===== src/rtl/boot_loader_pkg.sv =====
`default_nettype none
// ============================================================================
// Module      : boot_loader_pkg
// Description : Shared encodings for the byte-stream bootloader: loader state
//               codes, frame magic byte and the word-to-byte address helper.
//               Intended to be shared with a host-side loader model.
// Revision    : 1.0 - initial release
// ============================================================================
package boot_loader_pkg;

    // Loader state encoding (3 bits)
    localparam logic [2:0] ST_IDLE   = 3'd0;
    localparam logic [2:0] ST_LEN_LO = 3'd1;
    localparam logic [2:0] ST_LEN_HI = 3'd2;
    localparam logic [2:0] ST_DATA   = 3'd3;
    localparam logic [2:0] ST_CHECK  = 3'd4;
    localparam logic [2:0] ST_DONE   = 3'd5;
    localparam logic [2:0] ST_ERR    = 3'd6;

    // First byte of every frame
    localparam logic [7:0] BOOT_MAGIC = 8'hB0;

    // Byte address of a 32-bit word: zero-extended index with two zero LSBs
    function automatic logic [31:0] word_byte_addr(input logic [16:0] idx);
        return {13'd0, idx, 2'b00};
    endfunction

endpackage
`default_nettype wire


===== src/rtl/boot_loader.sv =====
`default_nettype none
// ============================================================================
// Module      : boot_loader
// Description : Receives a framed program image over a valid/ready byte
//               stream, assembles little-endian 32-bit words, writes them to
//               instruction memory and releases the core from reset once the
//               payload XOR checksum matches.
//               Frame: B0 | N[7:0] | N[15:8] | 4*N payload bytes | XOR
// Revision    : 1.0 - initial release
// ============================================================================
module boot_loader
    import boot_loader_pkg::*;
#(
    parameter int ADDR_BITS = 10
) (
    input  logic        clk,
    input  logic        rst,          // asynchronous, active-low
    input  logic        in_valid,
    output logic        in_ready,
    input  logic [7:0]  in_data,
    input  logic        boot_req,
    output logic        mem_w_enb,
    output logic [31:0] mem_addr,
    output logic [31:0] mem_w_data,
    output logic        core_rst,
    output logic        done,
    output logic        error
);

    // Largest word count the instruction memory can hold
    localparam logic [16:0] MAX_WORDS = 17'(2 ** ADDR_BITS);

    logic [2:0]  r_state;
    logic [2:0]  w_next_state;

    logic [15:0] r_len;
    logic [16:0] r_word_idx;
    logic [1:0]  r_byte_cnt;
    logic [23:0] r_word;          // lower three bytes of the word in flight
    logic [7:0]  r_csum;

    logic        r_mem_w_enb;
    logic [31:0] r_mem_addr;
    logic [31:0] r_mem_w_data;

    logic        w_ready_state;
    logic        w_done;
    logic        w_error;
    logic        w_core_rst;

    logic        w_accept;
    logic [15:0] w_len_full;
    logic        w_len_too_big;
    logic        w_last_word;
    logic        w_restart;

    // A byte is consumed only when both sides agree on a clock edge
    assign w_accept      = in_valid & in_ready;
    // Full word count as it becomes known while the high byte is presented
    assign w_len_full    = {in_data, r_len[7:0]};
    assign w_len_too_big = {1'b0, w_len_full} > MAX_WORDS;
    // The word completing now is the final one of the image
    assign w_last_word   = (r_word_idx + 17'd1) == {1'b0, r_len};
    // boot_req is honoured only from the terminal states
    assign w_restart     = boot_req & ((r_state == ST_DONE) | (r_state == ST_ERR));

    // State register
    always_ff @(posedge clk or negedge rst) begin
        if (!rst) begin
            r_state <= ST_IDLE;
        end else begin
            r_state <= w_next_state;
        end
    end

    // Next-state logic: advance on accepted bytes, restart on boot_req
    always_comb begin
        w_next_state = r_state;
        case (r_state)
            ST_IDLE: begin
                if (w_accept && (in_data == BOOT_MAGIC)) begin
                    w_next_state = ST_LEN_LO;
                end
            end
            ST_LEN_LO: begin
                if (w_accept) begin
                    w_next_state = ST_LEN_HI;
                end
            end
            ST_LEN_HI: begin
                if (w_accept) begin
                    if (w_len_too_big) begin
                        w_next_state = ST_ERR;
                    end else if (w_len_full == 16'd0) begin
                        w_next_state = ST_CHECK;
                    end else begin
                        w_next_state = ST_DATA;
                    end
                end
            end
            ST_DATA: begin
                if (w_accept && (r_byte_cnt == 2'd3) && w_last_word) begin
                    w_next_state = ST_CHECK;
                end
            end
            ST_CHECK: begin
                if (w_accept) begin
                    w_next_state = (in_data == r_csum) ? ST_DONE : ST_ERR;
                end
            end
            ST_DONE, ST_ERR: begin
                if (boot_req) begin
                    w_next_state = ST_IDLE;
                end
            end
            default: w_next_state = ST_IDLE;
        endcase
    end

    // State-decoded outputs: ready while loading, status flags in terminal states
    always_comb begin
        w_ready_state = 1'b0;
        w_done        = 1'b0;
        w_error       = 1'b0;
        w_core_rst    = 1'b1;
        case (r_state)
            ST_IDLE, ST_LEN_LO, ST_LEN_HI, ST_DATA, ST_CHECK: w_ready_state = 1'b1;
            ST_DONE: begin
                w_done     = 1'b1;
                w_core_rst = 1'b0;
            end
            ST_ERR:  w_error = 1'b1;
            default: w_ready_state = 1'b0;
        endcase
    end

    // in_ready is forced low while reset is held, independent of the clock
    assign in_ready = w_ready_state & rst;
    assign done     = w_done;
    assign error    = w_error;
    assign core_rst = w_core_rst;

    // Frame bookkeeping: length capture, checksum and word index
    always_ff @(posedge clk or negedge rst) begin
        if (!rst) begin
            r_len      <= 16'd0;
            r_csum     <= 8'd0;
            r_word_idx <= 17'd0;
        end else if (w_restart) begin
            r_len      <= 16'd0;
            r_csum     <= 8'd0;
            r_word_idx <= 17'd0;
        end else if (w_accept) begin
            case (r_state)
                ST_LEN_LO: r_len[7:0]  <= in_data;
                ST_LEN_HI: r_len[15:8] <= in_data;
                ST_DATA: begin
                    r_csum <= r_csum ^ in_data;
                    if (r_byte_cnt == 2'd3) begin
                        r_word_idx <= r_word_idx + 17'd1;
                    end
                end
                default: ;
            endcase
        end
    end

    // Word assembly: little-endian byte shifter with a wrapping byte counter
    always_ff @(posedge clk or negedge rst) begin
        if (!rst) begin
            r_byte_cnt <= 2'd0;
            r_word     <= 24'd0;
        end else if (w_restart) begin
            r_byte_cnt <= 2'd0;
            r_word     <= 24'd0;
        end else if (w_accept && (r_state == ST_DATA)) begin
            r_byte_cnt <= r_byte_cnt + 2'd1;
            case (r_byte_cnt)
                2'd0:    r_word[7:0]   <= in_data;
                2'd1:    r_word[15:8]  <= in_data;
                2'd2:    r_word[23:16] <= in_data;
                default: ;
            endcase
        end
    end

    // Memory write port: one-cycle pulse after a word's 4th byte; addr/data hold between pulses
    always_ff @(posedge clk or negedge rst) begin
        if (!rst) begin
            r_mem_w_enb  <= 1'b0;
            r_mem_addr   <= 32'd0;
            r_mem_w_data <= 32'd0;
        end else begin
            r_mem_w_enb <= 1'b0;
            if (w_accept && (r_state == ST_DATA) && (r_byte_cnt == 2'd3)) begin
                r_mem_w_enb  <= 1'b1;
                r_mem_addr   <= word_byte_addr(r_word_idx);
                r_mem_w_data <= {in_data, r_word};
            end
        end
    end

    assign mem_w_enb  = r_mem_w_enb;
    assign mem_addr   = r_mem_addr;
    assign mem_w_data = r_mem_w_data;

endmodule
`default_nettype wire


===== config.mk =====
export PLATFORM = asap7
export DESIGN_NAME = boot_loader
export DESIGN_NICKNAME = d
export VERILOG_FILES = /design/src/rtl/boot_loader_pkg.sv /design/src/rtl/boot_loader.sv
export SDC_FILE = /design/constraint.sdc
export NUM_CORES = 1
export LEC_CHECK = 0
export ABC_AREA = 1
export BUFFER_PORTS_ARGS = -buffer_cell BUFx2_ASAP7_75t_R
export CORE_MARGIN = 2.5
export CORE_UTILIZATION = 59
export CORNER = WC
export DETAILED_ROUTE_END_ITERATION = 16
export GPL_ROUTABILITY_DRIVEN = 1
export PLACE_DENSITY = 0.79
export SLEW_MARGIN = 30
export SYNTH_ARGS = -nofsm -noshare
export SYNTH_HDL_FRONTEND = slang
export SYNTH_SLANG_ARGS = --single-unit
export TNS_END_PERCENT = 50

===== constraint.sdc =====
# times in ps, capacitances in fF
create_clock -name clk -period 606 [get_ports clk]
set_input_delay 121.2 -clock clk [delete_from_list [all_inputs] [get_ports clk]]
set_output_delay 121.2 -clock clk [all_outputs]
set_load 2 [all_outputs]

; ---- Word-level counts from Yosys, hierarchy flattened
; Cells that the tools add are included.
[totals]
word_cells = 98
ramBits = 0
romBits = 0
output_inout_bits = 69
register_bits = 120
memories = 0
latchBits = 0
inputBits = 12
[op_classes]
div_mod_pow = 0
bitwise = 5
n_mul = 0
n_eq_ne = 18
n_addsub = 2
n_reduce_logical = 27
n_lt_le_gt_ge = 1
n_shift = 0
mux = 33
[op_table]
columns = operator, n
row1 = two-way mux 17 bit, 4
row2 = two-way mux 8 bit, 8
row3 = two-way mux 24 bit, 2
row4 = two-way mux 16 bit, 2
row5 = two-way mux 3 bit, 8
row6 = one-hot mux 3 bit (6 select lines), 1
row7 = nonzero test 2 bit, 9
row8 = adder 17 x 1 -> 17 bit (second input constant), 1
row9 = == test 17 x 16 -> 1 bit, 1
row10 = > comparator 16 x 11 -> 1 bit (second input constant), 1
row11 = zero test 16 bit, 1
row12 = != test 2 bit (second input constant), 6
row13 = AND reduction 2 bit, 6
row14 = == test 3 bit (second input constant), 3
row15 = == test 8 bit, 1
row16 = == test 8 bit (second input constant), 1
row17 = XOR 8 bit, 1
row18 = == test 3 x 2 -> 1 bit (second input constant), 2
row19 = two-way mux 2 bit, 3
row20 = AND reduction 6 bit, 1
row21 = logical AND 1 bit, 5
row22 = two-way mux 1 bit, 5
row23 = OR reduction 5 bit, 1
row24 = == test 2 bit (second input constant), 2
row25 = 9 further kinds, 11

; ---- Depth between registers and ports, before layout
; Gate-level depths: netlist (run 1).
[logic_depth]
word_depth = 9
mapped_depth = 15
mapped_depth_nobuf = 15

; ---- Worst setup path before layout (run 1)
; OpenSTA, ideal clock, no wires.
[synth_timing]
kind = reg2reg
start = register r_word_idx[0]
end = register r_state[1]
path_stages_with_launch = 15
setup_ps = 36.1
period_less_slack_ps = 553.2
required_time_ps = 569.9
t_arrival_ps = 517.1
path_buffers = 0
setup_slack_ps = 52.8
path_cell_list = DFFASRHQNx1 -> NOR2x2 -> NAND3x2 -> NOR3x2 -> NAND2x2 -> NAND2x2 -> NAND2x2 -> INVx2 -> NAND2x1 -> AOI21x1 -> NAND2x2 -> INVx2 -> AOI21x1 -> OAI21x1 -> NAND2x2
[synth_via]
elab_chain_cells = 5
[synth_rtl]
columns = element, line
row1 = from (decl), boot_loader.sv:37  ; logic [16:0] r_word_idx;
row2 = from (signal assigned), boot_loader.sv:160  ; r_word_idx <= r_word_idx + 17'd1;
row3 = adder 17 x 1 -> 17 bit, boot_loader.sv:63  ; assign w_last_word = (r_word_idx + 17'd1) == {1'b0, r_len};
row4 = == test 17 x 16 -> 1 bit, boot_loader.sv:63
row5 = logical AND 1 bit, boot_loader.sv:102  ; if (w_accept && (r_byte_cnt == 2'd3) && w_last_word) begin
row6 = != test 2 bit (no line), --
row7 = AND reduction 6 bit (no line), --
row8 = to (signal assigned), boot_loader.sv:72  ; r_state <= w_next_state;
row9 = to (decl), boot_loader.sv:33  ; logic [2:0] r_state;
; No other way between the ends.
; A chain may end at the register's enable or synchronous reset.

; ---- Worst setup path in the final report (run 1)
[layout_timing]
start = register r_word_idx[2]
end = register r_state[1]
; The elaborated chain is that of the path after synthesis.

==> results of run 1 <==
==> kinds of logic (layout without fill, tap and decap cells) <==
family / Yosys count / in the layout
buf+inv: 199 / 259
xor+xnor: 22 / 22
compound gates: 156 / 156
simple gates: 208 / 208
other cells: 2 / 135
flops: 120 / 120
==> power breakdown <==
group	internal, mW	switching (mW)
logic	0.0911	0.118
registers	0.194	0.0380
clock network	0.133	0.0766
==> Yosys cell counts, types with 2 or more instances <==
cell         instances
INVx1              131
AND2x2              13
NOR2x2               3
AND3x1              38
NOR2x1              77
OAI21x1             34
AO32x1              25
OR3x1               25
NAND2x2              8
NAND2x1             20
BUFx2               52
INVx2                4
BUFx6f               3
NOR3x1               5
AND4x1               3
NAND3x1              9
XOR2x2              18
OR4x1                2
AO21x1              75
AOI21x1             17
DFFASRHQNx1        120
BUFx3                7
OA21x2               3
OR2x2                2
XNOR2x2              4
==> flip-flops by register name (all words and copies together) (netlist names) <==
register / count
mem_addr: 17
mem_w_data: 32
mem_w_enb: 1
r_byte_cnt: 2
r_csum: 8
r_len: 16
r_state: 3
r_word: 24
r_word_idx: 17
==> placed cells by master, fill, tap and decap left out, types with 2 or more instances in the layout <==
cell type,n
NOR3x1,5
XNOR2x2,4
NOR2x2,4
XOR2x2,18
TIELOx1,15
OR4x1,2
AND4x1,3
NAND2x2,8
AOI21x1,17
BUFx10,22
INVx2,3
INVx3,2
OAI21x1,34
TIEHIx1,120
BUFx2,84
BUFx6f,5
AND2x2,13
NOR2x1,76
BUFx16f,2
OR3x1,25
INVx1,131
OA21x2,3
NAND3x1,9
NAND2x1,20
AND3x1,38
DFFASRHQNx1,120
OR2x2,2
AO32x1,25
INVx4,6
AO21x1,75
==> layer usage <==
| metal | vias to the layer above | track usage (%) | part of all wire, % |
|---|---|---|---|
| M6 | 0 | 0 | 0 |
| M3 | 464 | 15.5 | 51 |
| M5 | 2 | 1.46 | 2.0 |
| M4 | 64 | 3.09 | 13 |
| M1 | 2454 | - | - |
| M7 | - | 0 | 0 |
| M2 | 3622 | 15.9 | 34 |
==> worst max-delay path, delay by kind of cell (launching register included) <==
family | cells | cell delay [ps]
simple gates | 7 | 213
flops | 1 | 108
xor+xnor | 2 | 94
compound gates | 2 | 67
buf+inv | 2 | 66
==> what timing repair did <==
item | 4_1_cts | 5_1_grt
endpoints found under the setup margin | 0 | 3
gates resized for setup | 0 | 1
setup buffers | 0 | 7
hold buffers | 1 | 0
hold endpoints to repair | 6 | 0
==> layout make-up <==
class                           count  area [um2]
Tap cell                           92        2.68
Fill cell                         828        45.1
Inverter                          136        6.07
Clock buffer                       25        4.84
Sequential cell                   120        45.5
Clock inverter                      7       0.612
Timing Repair Buffer               91        7.54
Multi-Input combinational cell    386        40.0
Tie cell                          135        5.90
==> metrics by stage <==
step                area (um2)  worst slack (ps)  instances
CTS                        112              19.4        983
global placement           106              31.5        950
global route               113              3.14        992
detailed placement         106              25.4        950
floorplan                  102              52.8        840
finish                     113              20.8        992
==> path summary, 6_finish.rpt <==
check,cells past startpoint,end
setup / recovery,13,r_state[1]
max in group asynchronous,5,r_len[3]
hold / removal,2,r_word_idx[10]
hold reg to reg,1,r_word[18]
setup reg to reg,13,r_state[1]
min in group clk,3,mem_w_data[30]
==> results.sh, run 1 <==
export IMPL_max_clock_freq_ghz=1.71
export IMPL_endpoint_kind="flip-flop"
export IMPL_vias=6606
export IMPL_drtAntennaViolNets=0
export IMPL_arrival_ps=674
export IMPL_wl_m4_um=251
export IMPL_min_period_ps=585
export IMPL_rsz0062_at_grt="no"
export IMPL_grt_start_max_net_pins=93
export IMPL_dpl_hpwl_um=1480
export IMPL_timing_hold_ws_ps=17.8
export IMPL_via_per_inst=6.66
export IMPL_cts_root_buf="BUFx4"
export IMPL_ys_flop_type="DFFASRHQNx1"
export IMPL_rows=46
export IMPL_areaGrowthSynthToFinish_pct=17.2
export IMPL_cp_max_fo=8
export IMPL_diodes=0
export IMPL_drive_gt1_share_pct=20.2
export IMPL_final_setup_viol_count=0
export IMPL_grt_use_total_pct=7.42
export IMPL_grt_pass1_wl_um=3080
export IMPL_maxSlewHeadroom_pct=44.2
export IMPL_drt_iter0_drc=231
export IMPL_place_congestion=0.572
export IMPL_synth_area_um2=96.5
export IMPL_io_pin_count=81
export IMPL_irDropWorstVdd_v=0.00236
export IMPL_synth_comb_area_leader="simple AND/OR/NAND/NOR gates"
export IMPL_tightest_slew_ps=179
export IMPL_yosys_warnings=1
export IMPL_synth_async_reset_ratio_pct=100
export IMPL_fin_util_pct=71.5
export IMPL_synth_cell_types=34
export IMPL_cts_sinks=120
export IMPL_core_um2=158
export IMPL_wl_per_cell_um=1.98
export IMPL_synth_seq_cells=120
export IMPL_crit_path_start_kind="flip-flop"
export IMPL_clockBufferDepth=2
export IMPL_fp_dieH_um=17.8
export IMPL_clk_pin_slew_ps=22
export IMPL_synthAdderAreaFrac_pct=0
export IMPL_p_per_area_nw_per_um2=5770
export IMPL_synth_simple_area_share_pct=21.1
export IMPL_r2r_start="r_word_idx[2]"
export IMPL_yosys_top_cells_area="DFFASRHQNx1 47%, NOR2x1 7.0%, AO21x1 6.8%"
export IMPL_synth_compound_area_share_pct=16.6
export IMPL_required_ps=694
export IMPL_ctsHtreeMaxLevel=4
export IMPL_drt_pass1_iter_count=4
export IMPL_yosysSeqAreaShare_pct=47.1
export IMPL_cpMostUsedCell="NOR2x1"
export IMPL_wirelength_um=1960
export IMPL_numPortBuffers=65
export IMPL_cp_startpoint="r_word_idx[2]"
export IMPL_synth_top_area_cell="DFFASRHQNx1"
export IMPL_outcome="complete, no violations"
export IMPL_maxCapViolCount=0
export IMPL_wl_m2_um=663
export IMPL_slew_violations=0
export IMPL_finalHoldViolCount=0
export IMPL_gr_total_overflow=0
export IMPL_synth_area_per_cell_um2=0.137
export IMPL_die_area_um2=317
export IMPL_cts_made_buffers=17
export IMPL_synth_top_area_share_pct=47.1
export IMPL_start_util_pct=61.0
export IMPL_nNetsFinal=899
export IMPL_reg2reg_slack_ps=21
export IMPL_static_leakage_power_nw=1170
export IMPL_post_route_period_util_pct=96.6
export IMPL_syn_instance_count=707
export IMPL_grt_pass1_vias=6035
export IMPL_path_class="flip-flop to flip-flop"
export IMPL_hold_class="primary input to asynchronous set/reset pin"
export IMPL_drc=0
export IMPL_crit_path_cell_trace="NOR2x2 > NAND3x2 > BUFx2 > XOR2x2 > XOR2x2 > NOR2x1 > NAND2x1 > NOR2x1 > INVx1 > NOR2x1 > AOI21x1 > OAI21x1 > NAND2x2"
export IMPL_finalPower_mw=0.652
export IMPL_fin_setup_tns_ps=0
export IMPL_die_w_um=17.8
export IMPL_wl_m3_um=1000
export IMPL_crit_slowest_cell="DFFASRHQNx1"
export IMPL_clk_latency_ps=124
export IMPL_finClkSkew_ps=7.75
export IMPL_synth_xor_area_share_pct=3.66
export IMPL_cts_tree="built"
export IMPL_max_stage_delay_ps=108
No activity file was read; power rests on OpenSTA's default activity.
==> run 2: changes to the inputs <==
--- a/config.mk
+++ b/config.mk
@@ -5,14 +5,15 @@
 export SDC_FILE = /design/constraint.sdc
 export NUM_CORES = 1
 export LEC_CHECK = 0
-export ABC_AREA = 1
 export BUFFER_PORTS_ARGS = -buffer_cell BUFx2_ASAP7_75t_R
 export CORE_MARGIN = 2.5
-export CORE_UTILIZATION = 59
+export CORE_UTILIZATION = 61
 export CORNER = WC
+export CTS_BUF_LIST = BUFx8_ASAP7_75t_R
 export DETAILED_ROUTE_END_ITERATION = 16
 export GPL_ROUTABILITY_DRIVEN = 1
-export PLACE_DENSITY = 0.79
+export HOLD_SLACK_MARGIN = 8.0
+export PLACE_DENSITY = 0.81
 export SLEW_MARGIN = 30
 export SYNTH_ARGS = -nofsm -noshare
 export SYNTH_HDL_FRONTEND = slang
==> results.sh, run 2 <==
export IMPL_required_ps=687
export IMPL_cp_max_fo=7
export IMPL_clk_latency_ps=90
export IMPL_layout_setup_ws_ps=33.7
export IMPL_finalPower_mw=0.802
export IMPL_gr_max_usage_layer="M2"
export IMPL_drtAntennaViolNets=0
export IMPL_p_sw_mw=0.279
export IMPL_cpMostUsedCell="OR3x1"
export IMPL_outcome="complete, no violations"
export IMPL_synth_seq_cells=120
export IMPL_synth_cell_types=35
export IMPL_wl_per_cell_um=2.00
export IMPL_yosys_top_cells_area="DFFASRHQNx1 46%, NAND2x1 7.0%, BUFx2 6.6%"
export IMPL_drive_gt1_share_pct=31.8
export IMPL_hold_buffers=0
export IMPL_largest_reg_flops=32
export IMPL_synth_top_area_share_pct=46.1
export IMPL_pwr_share_comb_pct=40.3
export IMPL_maxCapViolCount=0
export IMPL_grt_use_total_pct=7.36
export IMPL_endpoint_kind="flip-flop"
export IMPL_cts_sinks=120
export IMPL_cts_made_buffers=17
export IMPL_postCtsSetupRepairBufs=0
export IMPL_min_period_ps=572
export IMPL_netlist_top_cells_count="120 x DFFASRHQNx1, 91 x INVx1, 90 x BUFx2"
export IMPL_numPortBuffers=65
export IMPL_synth_area_um2=98.7
export IMPL_areaGrowthSynthToFinish_pct=13.1
export IMPL_gr_total_overflow=0
export IMPL_yosysMostFrequentCell="DFFASRHQNx1"
export IMPL_cts_root_buf="BUFx8"
export IMPL_clockBufferDepth=2
export IMPL_synth_area_per_cell_um2=0.138
export IMPL_nNetsFinal=874
export IMPL_yosysSeqAreaShare_pct=46.1
export IMPL_final_setup_viol_count=0
export IMPL_max_stage_delay_ps=113
export IMPL_slew_violations=0
export IMPL_via_per_inst=6.84
export IMPL_rsz0062_at_grt="no"
export IMPL_drt_iter0_drc=117
export IMPL_finClkSkew_ps=5.58
export IMPL_static_leakage_power_nw=1120
export IMPL_dpl_hpwl_um=1370
export IMPL_io_pin_count=81
export IMPL_max_clock_freq_ghz=1.75
export IMPL_most_common_layout_cells="120 x DFFASRHQNx1, 120 x TIEHIx1, 91 x INVx1, 85 x BUFx2, 79 x NAND2x1"
export IMPL_drt_pass1_iter_count=4
export IMPL_clk_pin_slew_ps=23
export IMPL_ctsHtreeMaxLevel=4
export IMPL_grt_util_m2_pct=16.0
export IMPL_path_class="flip-flop to flip-flop"
export IMPL_die_w_um=17.7
export IMPL_internal_power_mw=0.522
export IMPL_place_congestion=0.566
export IMPL_grt_start_max_net_pins=66
export IMPL_grt_pass1_vias=5949
export IMPL_cts_tree="built"
export IMPL_crit_path_cell_trace="OR4x1 > BUFx2 > OR3x1 > OA21x2 > AO211x2 > OR5x1 > AND2x2 > OR3x1"
export IMPL_synth_async_reset_ratio_pct=100
export IMPL_place_ws_ps=37.9
export IMPL_synth_top_area_cell="DFFASRHQNx1"
export IMPL_tightest_slew_ps=204
export IMPL_fp_dieH_um=17.7
export IMPL_switching_share_pct=34.8
export IMPL_m3_usage_pct=15.0
export IMPL_drc=0
export IMPL_crit_slowest_cell="DFFASRHQNx1"
export IMPL_syn_instance_count=713
export IMPL_p_per_area_nw_per_um2=7190
export IMPL_dpl_cell_area_um2=107
export IMPL_crit_path_start_kind="flip-flop"
export IMPL_yosys_warnings=1
export IMPL_post_route_period_util_pct=94.4
export IMPL_die_area_um2=314
export IMPL_arrival_ps=653
export IMPL_fin_setup_tns_ps=0
export IMPL_power_frac_clock_pct=20.7
export IMPL_irDropWorstVdd_v=0.00219
export IMPL_start_util_pct=62.9
export IMPL_seqPwrFrac_pct=39.0
export IMPL_rows=46
export IMPL_cts_resized=0
export IMPL_core_um2=157
export IMPL_maxSlewHeadroom_pct=36.2
export IMPL_use_m4_pct=2.95
export IMPL_final_cell_area_um2=112
export IMPL_ys_flop_type="DFFASRHQNx1"
export IMPL_finalHoldViolCount=0
export IMPL_vias=6616
export IMPL_wirelength_um=1930
export IMPL_grt_pass1_wl_um=3040
export IMPL_diodes=0
export IMPL_hold_class="flip-flop to flip-flop"
==> run 2: cell count changes in the layout (fill, tap and decap cells not counted), sizes merged, moves of 28 or more <==
cell / change
INV: -37
OAI21: -28
OA211: +33
AO21: -32
NOR2: -65
NAND2: +51
OA21: +54
==> run 2: layout make-up <==
type	count	area [um2]
clock inverters	14	1.22
multi-input cells	401	41.7
well taps	92	2.68
fillers	749	45.3
repair buffers	95	7.48
tie cells	135	5.90
flip-flops and latches	120	45.5
clock buffers	18	3.15
inverters	92	4.08
==> run 2: layer usage <==
metal  up-vias  wire (um)  part of all wire [%]
M7           -          0                     0
M6           0          0                     0
M5           0         40                   2.1
M4          62        240                    12
M3         448        984                    51
M2        3650        665                    34
M1        2456          -                     -
==> run 2: final timing paths <==
check | start | to | slack (ps) | cells after the start
min in group asynchronous | rst | r_word[0] | 92 | 2
hold / removal | mem_addr[2] | mem_addr[2] | 84 | 1
max in group asynchronous | rst | mem_addr[8] | 451 | 2
hold reg to reg | mem_addr[2] | mem_addr[2] | 84 | 1
setup reg to reg | r_word_idx[4] | r_state[1] | 34 | 8
setup / recovery | r_word_idx[4] | r_state[1] | 34 | 8
==> run 2: logic make-up (layout without fill, tap and decap cells) <==
family,count (synthesis),after routing,synth area share (%)
other cells,2,135,0.0886
compound gates,172,172,19.0
simple gates,202,202,18.8
buf+inv,190,219,11.6
flops,120,120,46.1
xor+xnor,27,27,4.40
==> run 2: power by group through the flow <==
| stage | registers (mW) | clock network [mW] | logic (mW) |
|---|---|---|---|
| 2_1_floorplan | 0.307 | 0 | 0.289 |
| 4_1_cts | 0.313 | 0.167 | 0.324 |
| 3_5_place_dp | 0.316 | 0 | 0.322 |
| 3_3_place_gp | 0.315 | 0 | 0.317 |
| 6_report | 0.313 | 0.166 | 0.323 |
| 5_1_grt | 0.317 | 0.174 | 0.340 |
==> run 2: critical path, delay by kind of cell (launching register included) <==
| kind | cells | cell delay (ps) |
|---|---|---|
| and+or+nand+nor | 5 | 318 |
| DFF | 1 | 113 |
| AOI/OAI and AO/OA | 2 | 70 |
| buffers and inverters | 1 | 60 |
==> run 2: stage by stage <==
stage	hold slack, ps	cells	util, %
3_3_place_gp	83.6	933	68.2
2_1_floorplan	80.7	846	-
4_1_cts	84.6	965	71.0
6_report	84.0	967	71.2
5_1_grt	87.6	967	71.2
3_5_place_dp	84.7	933	68.2
==> run 3: changes to the inputs <==
==> constraint.sdc (replaced) <==
# times in ps, capacitances in fF
create_clock -name clk -period 630 [get_ports clk]
set_input_delay 126 -clock clk [delete_from_list [all_inputs] [get_ports clk]]
set_output_delay 126 -clock clk [all_outputs]
set_load 2 [all_outputs]
==> results.sh, run 3 (same netlist as run 2, synthesis figures left out) <==
export IMPL_outcome="complete, no violations"
export IMPL_nNetsFinal=871
export IMPL_hold_buffers=0
export IMPL_grt_pass1_vias=6040
export IMPL_cts_made_buffers=17
export IMPL_placedCellCount=930
export IMPL_finalHoldViolCount=0
export IMPL_diodes=0
export IMPL_maxCapViolCount=0
export IMPL_static_leakage_power_nw=1120
export IMPL_worst_r2r_endpoint="r_word[23]"
export IMPL_path_class="flip-flop to flip-flop"
export IMPL_numPortBuffers=65
export IMPL_reg2regPathDepth=8
export IMPL_drive_gt1_share_pct=31.4
export IMPL_slew_violations=0
export IMPL_wl_per_cell_um=1.99
export IMPL_die_w_um=17.7
export IMPL_start_util_pct=62.9
export IMPL_fin_util_pct=71.3
export IMPL_cts_root_buf="BUFx8"
export IMPL_irDropWorstVdd_v=0.00224
export IMPL_arrival_ps=657
export IMPL_vias=6640
export IMPL_grt_use_total_pct=7.36
export IMPL_clockBufferDepth=2
export IMPL_cts_tree="built"
export IMPL_cts_resized=0
export IMPL_postCtsSetupRepairBufs=0
export IMPL_die_area_um2=314
export IMPL_ctsHtreeMaxLevel=4
export IMPL_clk_pin_slew_ps=23
export IMPL_place_congestion=0.578
export IMPL_required_ps=690
export IMPL_crit_path_start_kind="flip-flop"
export IMPL_drt_pass1_iter_count=4
export IMPL_fin_setup_tns_ps=0
export IMPL_grt_pass1_wl_um=3080
export IMPL_clk_latency_ps=92
export IMPL_max_clock_freq_ghz=1.68
export IMPL_via_per_inst=6.89
export IMPL_reg2reg_slack_ps=33
export IMPL_largest_reg_flops=32
export IMPL_most_common_layout_cells="120 x DFFASRHQNx1, 120 x TIEHIx1, 92 x INVx1, 80 x BUFx2, 79 x NAND2x1"
export IMPL_final_setup_viol_count=0
export IMPL_post_route_period_util_pct=94.7
export IMPL_endpoint_kind="flip-flop"
export IMPL_p_per_area_nw_per_um2=6850
export IMPL_gr_total_overflow=0
export IMPL_hold_class="primary input to asynchronous set/reset pin"
export IMPL_dpl_hpwl_um=1390
export IMPL_tightest_slew_ps=205
export IMPL_min_period_ps=597
export IMPL_drt_iter0_drc=236
export IMPL_drc=0
export IMPL_r2r_start="r_state[0]"
export IMPL_fillers=793
export IMPL_fp_dieH_um=17.7
export IMPL_cts_sinks=120
export IMPL_wirelength_um=1920
export IMPL_finClkSkew_ps=7.60
export IMPL_io_pin_count=81
export IMPL_stdcell_count=964
export IMPL_core_um2=157
export IMPL_cp_max_fo=19
export IMPL_rsz0062_at_grt="no"
export IMPL_grt_start_max_net_pins=90
export IMPL_maxSlewHeadroom_pct=35.9
export IMPL_areaGrowthSynthToFinish_pct=13.3
export IMPL_drtAntennaViolNets=0
export IMPL_rows=46
-- run 3: cell count changes in the layout (fill, tap and decap cells not counted), moves of 2 or more --
cell	before	now
BUFx5	3	1
INVx6	4	2
INVx4	6	3
BUFx6f	5	7
INVx2	4	2
INVx3	0	3
BUFx2	85	80
INVx5	1	5
BUFx16f	0	2
-- run 3: power by group --
group,total [mW],internal [mW],switching [mW]
logic,0.311,0.168,0.142
clock network,0.156,0.0804,0.0752
registers,0.300,0.251,0.0497
total,0.767,0.499,0.267
-- run 3: layer usage --
metal	wire length, um	GRT usage [%]
M7	0	0
M2	657	16.3
M6	0	0
M3	1010	15.2
M5	36	1.37
M4	223	2.77
-- run 3: critical path, cell delays in order, from the launching register on --
cell and delay [ps]:
DFFASRHQNx1 96, INVx1 48, AND5x1 74, BUFx2 79, AND2x2 58, INVx1 17
OR3x1 109, NAND2x1 38, OA211x2 45
-- run 3: cell type report --
class / instances / area (um2) / area share, %
Tie cell: 135 / 5.90 / 5.28
Clock buffer: 17 / 2.97 / 2.66
Sequential cell: 120 / 45.5 / 40.7
Clock inverter: 15 / 1.28 / 1.15
Multi-Input combinational cell: 401 / 41.7 / 37.2
Tap cell: 92 / 2.68 / 2.40
Timing Repair Buffer: 92 / 7.79 / 6.96
Inverter: 92 / 4.08 / 3.65
-- run 3: metrics by stage --
step,power (mW),setup slack (ps),area [um2],hold WS [ps]
finish,0.767,33.5,112,65.5
global route,0.795,12.5,112,61.5
CTS,0.768,39.7,111,84.3
detailed placement,0.613,26.0,107,84.4
global placement,0.606,35.8,107,84.0
floorplan,0.574,55.4,105,80.7
-- run 3: worst max-delay path by stage --
stage	startpoint	to	slack (ps)
floorplan	r_state[0]	r_word[23]	55
global placement	rst	r_word[22]	36
detailed placement	rst	r_word[21]	26
CTS	r_word_idx[3]	r_state[1]	40
global route	r_state[0]	r_word[19]	12
finish	r_state[0]	r_word[23]	33
